## src/rtl/reg_bank.sv

```systemverilog
// General-purpose register file: 2**ADDR_W words, r0 hardwired to zero,
// two combinational read ports with write-through bypass, one synchronous write port.
module reg_bank #(
  parameter int DATA_W = 32,
  parameter int ADDR_W = 5
) (
  input  logic              clk,
  input  logic              rst_n,
  input  logic [ADDR_W-1:0] RA1,
  input  logic [ADDR_W-1:0] RA2,
  output logic [DATA_W-1:0] RD1,
  output logic [DATA_W-1:0] RD2,
  input  logic [ADDR_W-1:0] WA,
  input  logic [DATA_W-1:0] WD,
  input  logic              RegWrite
);

  localparam int NREG  = 2 ** ADDR_W;
  localparam int NPORT = 2;

  logic [NREG-1:0][DATA_W-1:0]  mem_q, mem_d;
  logic [NPORT-1:0][ADDR_W-1:0] ra;
  logic [NPORT-1:0][DATA_W-1:0] rd;
  logic                         wr_en;

  // Reset wins over a same-cycle write; r0 is never written so it stays zero.
  assign wr_en = rst_n && RegWrite && (WA != '0);

  always_comb begin
    mem_d = mem_q;
    if (!rst_n) begin
      mem_d = '0;
    end else if (wr_en) begin
      mem_d[WA] = WD;
    end
  end

  always_ff @(posedge clk) begin
    mem_q <= mem_d;
  end

  assign ra[0] = RA1;
  assign ra[1] = RA2;

  // Bypass hands a same-cycle consumer the value about to be written.
  always_comb begin
    rd = '0;
    for (int p = 0; p < NPORT; p++) begin
      if (ra[p] == '0)
        rd[p] = '0;
      else if (wr_en && (WA == ra[p]))
        rd[p] = WD;
      else
        rd[p] = mem_q[ra[p]];
    end
  end

  assign RD1 = rd[0];
  assign RD2 = rd[1];

endmodule

```

## config.mk

```make
export PLATFORM = ihp-sg13g2
export DESIGN_NAME = reg_bank
export DESIGN_NICKNAME = d
export VERILOG_FILES = /design/src/rtl/reg_bank.sv
export SDC_FILE = /design/constraint.sdc
export NUM_CORES = 2
export LEC_CHECK = 0
export ABC_AREA = 1
export BUFFER_PORTS_ARGS = -buffer_cell sg13g2_buf_2
export CAP_MARGIN = 40
export CELL_PAD_IN_SITES_DETAIL_PLACEMENT = 0
export CELL_PAD_IN_SITES_GLOBAL_PLACEMENT = 1
export CORE_MARGIN = 20
export CORE_UTILIZATION = 40
export DETAILED_ROUTE_END_ITERATION = 8
export GPL_TIMING_DRIVEN = 0
export HOLD_SLACK_MARGIN = 0.15
export PLACE_DENSITY = 0.69
export SLEW_MARGIN = 30
export SYNTH_ARGS = -nofsm -noshare
export SYNTH_HDL_FRONTEND = slang
export SYNTH_SLANG_ARGS = --single-unit
```

## constraint.sdc

```tcl
create_clock -name clk -period 1.9 [get_ports clk]
set_input_delay 0.475 -clock clk [delete_from_list [all_inputs] [get_ports clk]]
set_output_delay 0.475 -clock clk [all_outputs]
set_load 0.05 [all_outputs]
```

==> key figures <==
CTS
  • H-tree levels: 5
  • TritonCTS clock tree: built
  • Clk sinks: 992
  • Total CTS buffers: 173
  • Clk root buf: buf_16
  • Longest Clk Path Bufs: 4
  • Clock slew at reported path FFs: 0.03 ns
  • Worst skew pair latency: 0.44 ns

Worst hold path
  • HP Class: reg -> reg
  • Hold path endpoint: mem_q[209]
  • Min-delay src: mem_q[209]
  • WHS Path Cells: 2

Placement
  • Post-DP Area: 130000 um2
  • HPWL after DPL: 648000 um
  • I/O Buffers: 65
  • GPL Wtd Cong: 0.694
  • Pre-CTS setup slack: -2.79 ns

STA
  • Pins over their fanout limit: 5
  • Relative slew slack: 0.711
  • Pins Over Slew Limit: 0
  • PnR worst setup slack: -1.20 ns
  • Fin. Hold Viols: 0
  • RSZ-0062 raised after global routing: true
  • Maximum clock rate: 322 MHz
  • Fin crit share: 1.63
  • Skew final: 0 ns
  • Worst-margin pin slew: 0.724 ns
  • Fin crit period: 3.10 ns
  • Final setup violation count: 682
  • Setup TNS: -151.79 ns

Power
  • Pwr Density: 382 nW/um2
  • Overall Power: 60.6 mW
  • Static Leak: 9100 nW
  • Peak supply drop: 19.2 mV

Routing
  • Vias/cell: 8.12
  • Total number of vias: 87600
  • Iter 0 DRT Violations: 16400
  • Metal3 routed WL: 309000 um
  • Metal4 routed WL: 190000 um
  • Post-route DRC: 0
  • Drt pass-1 iters: 7
  • Metal2 WL: 244000 um
  • Average wire per standard cell: 73.7 um
  • Post-route ant nets: 0
  • Detailed Route WL: 795000 um

Status
  • Status: complete, but fails checks
  • Failing checks: fanout limit, setup timing

Worst setup path
  • Critical Path Sink Type: primary output
  • FF-to-FF Start: mem_q[756]
  • CP bufs+invs: 7
  • Most frequent CP cell: nand3_1
  • Reg-to-Reg End: mem_q[756]
  • FF-to-FF path depth: 2
  • CP max FO: 8
  • Worst Path Arrival: 2.63 ns
  • Top delay family on crit path: simple AND/OR/NAND/NOR gates
  • Crit path required time: 1.42 ns
  • Worst Setup Path Type: in -> out
  • Cell-by-cell trace of the critical path: buf_16, buf_16, buf_4, buf_8, buf_4, buf_8, nand2_1, nand3_1, nand3_1, nand3_1, nand3_1, nand3_1, nand2_2, buf_8
  • Startpoint types: input pin
  • FF-to-FF setup slack: 1.30 ns
  • Crit-path max cell delay: 0.36 ns
  • Slowest CP cell: nand3_1

Cells and area
  • Share of cells above drive strength 1: 0.179
  • Reg with most FFs: mem_q
  • Post-layout util: 0.561
  • Biggest regs: mem_q x992
  • Leading cell type in the layout, fill and taps excluded: a21oi_1
  • Most frequent cells in the layout: a21oi_1, o21ai_1, inv_1
  • Max reg flops: 992
  • Layout area overhead: 38.6%
  • Fin nets: 10800
  • Post-route cell area: 159000 um2

Yosys
  • Yosys warns: 1
  • Sequential area share after synthesis: 0.424
  • Synthesized area per cell: 13.7 um2
  • Seq cells post-synth: 992
  • Post-Synthesis Cells: 8349
  • Post-Syn Area: 115000 um2
  • Post-synth cell types: 34
  • Top post-synthesis cells by area: dfrbpq_1, a21oi_1, o21ai_1
  • Post-synthesis simple-gate area fraction: 0.147
  • Most used DFF post-synth: dfrbpq_1
  • Yosys top cell area share: 0.424
  • Largest family of logic cells by synthesized area: compound AO/OA/AOI/OAI gates
  • Mux cell area share after synthesis: 0
  • Post-synthesis xor/xnor area fraction: 0.00127
  • Synth area leader: dfrbpq_1
  • Compound-cell area share of the yosys netlist: 0.266

Floorplan
  • Die Y: 575 um
  • Die ar.: 331000 um2
  • CORE AREA: 283000 um2
  • Core Rows: 140
  • Chip Width: 575 um
  • Initial core utilization: 0.405
  • IO Count: 114
  • Tapcells: 0

Job
  • Max_cap viols: 0

Global routing
  • GR Overflow Total: 0
  • Initial antenna violation count: 20
  • First-pass GRT wire length: 955000 um
  • Largest net degree at the start of global routing: 17
  • Vias in the first global route: 71200
  • Tot GR Track Use: 0.298
## worst max path at each step
stage / startpoint / to / slack (ns) / depth (start not counted)
2_1_floorplan: RA2[3] / RD2[30] / -0.08 / 8
3_3_place_gp: RA1[1] / RD1[1] / -1.79 / 9
3_5_place_dp: RA1[1] / RD1[16] / -2.79 / 16
4_1_cts: RA1[2] / RD1[19] / -1.06 / 17
5_1_grt: RA1[2] / RD1[15] / -1.08 / 19
6_report: RA1[2] / RD1[19] / -1.20 / 14
## cell families (layout without fill, tap and decap cells)
group | Yosys count | count (layout)
AOI/OAI and AO/OA | 3331 | 3331
and+or+nand+nor | 2089 | 2089
xor gates and xnor gates | 10 | 10
DFF | 992 | 992
other | 1 | 1031
buffers and inverters | 1926 | 3334
## report_power, final
group          internal (mW)  switching [mW]
combinational           3.52            7.12
sequential              28.5          0.0738
clock                   13.6            7.80
total                   45.6            15.0
## per-stage QoR
stage | instances | hold slack [ns]
6_report | 10800 | 0.302
5_1_grt | 10800 | 0.245
4_1_cts | 10600 | 0.234
3_5_place_dp | 10300 | 0.290
3_3_place_gp | 9405 | 0.287
2_1_floorplan | 9340 | 0.276
## cell usage after synthesis (all sizes together) (2+ instances only)
cell type  instances
a21o               6
a21oi           1696
a221oi             6
a22oi            129
and2               5
buf              892
dfrbpq           992
inv             1034
nand2            963
nand2b             6
nand3            778
nand3b             3
nor2             246
nor2b             32
nor3              51
o21ai           1494
or2                2
xnor2              4
xor2               6
## tightest hold or removal path, cell delays in order, from the launching register on
cell and delay [ns]:
dfrbpq_1 0.19, inv_1 0.04, a21oi_1 0.05
## area by class of cell
type	instances	area [um2]
Clock buffer	177	8030
Antenna cell	39	212
Sequential cell	992	48600
Multi-Input combinational cell	5430	48900
Tie cell	992	7200
Inverter	1034	5790
Buffer	883	17500
Fill cell	15700	124000
Timing Repair Buffer	1240	22500
## routing by layer
layer,share of wire,global-route usage
Metal3,0.39,0.452
Metal2,0.31,0.544
Metal5,0.066,0.0392
Metal4,0.24,0.176
## timing repair
action | CTS | global route
hold buffers | 0 | 0
setup buffers | 172 | 148
gates resized for setup | 1525 | 634
setup endpoints to repair | 412 | 702
cloned | 0 | 0
pin swaps | 228 | 253
Power figures use the tool's default switching activity.
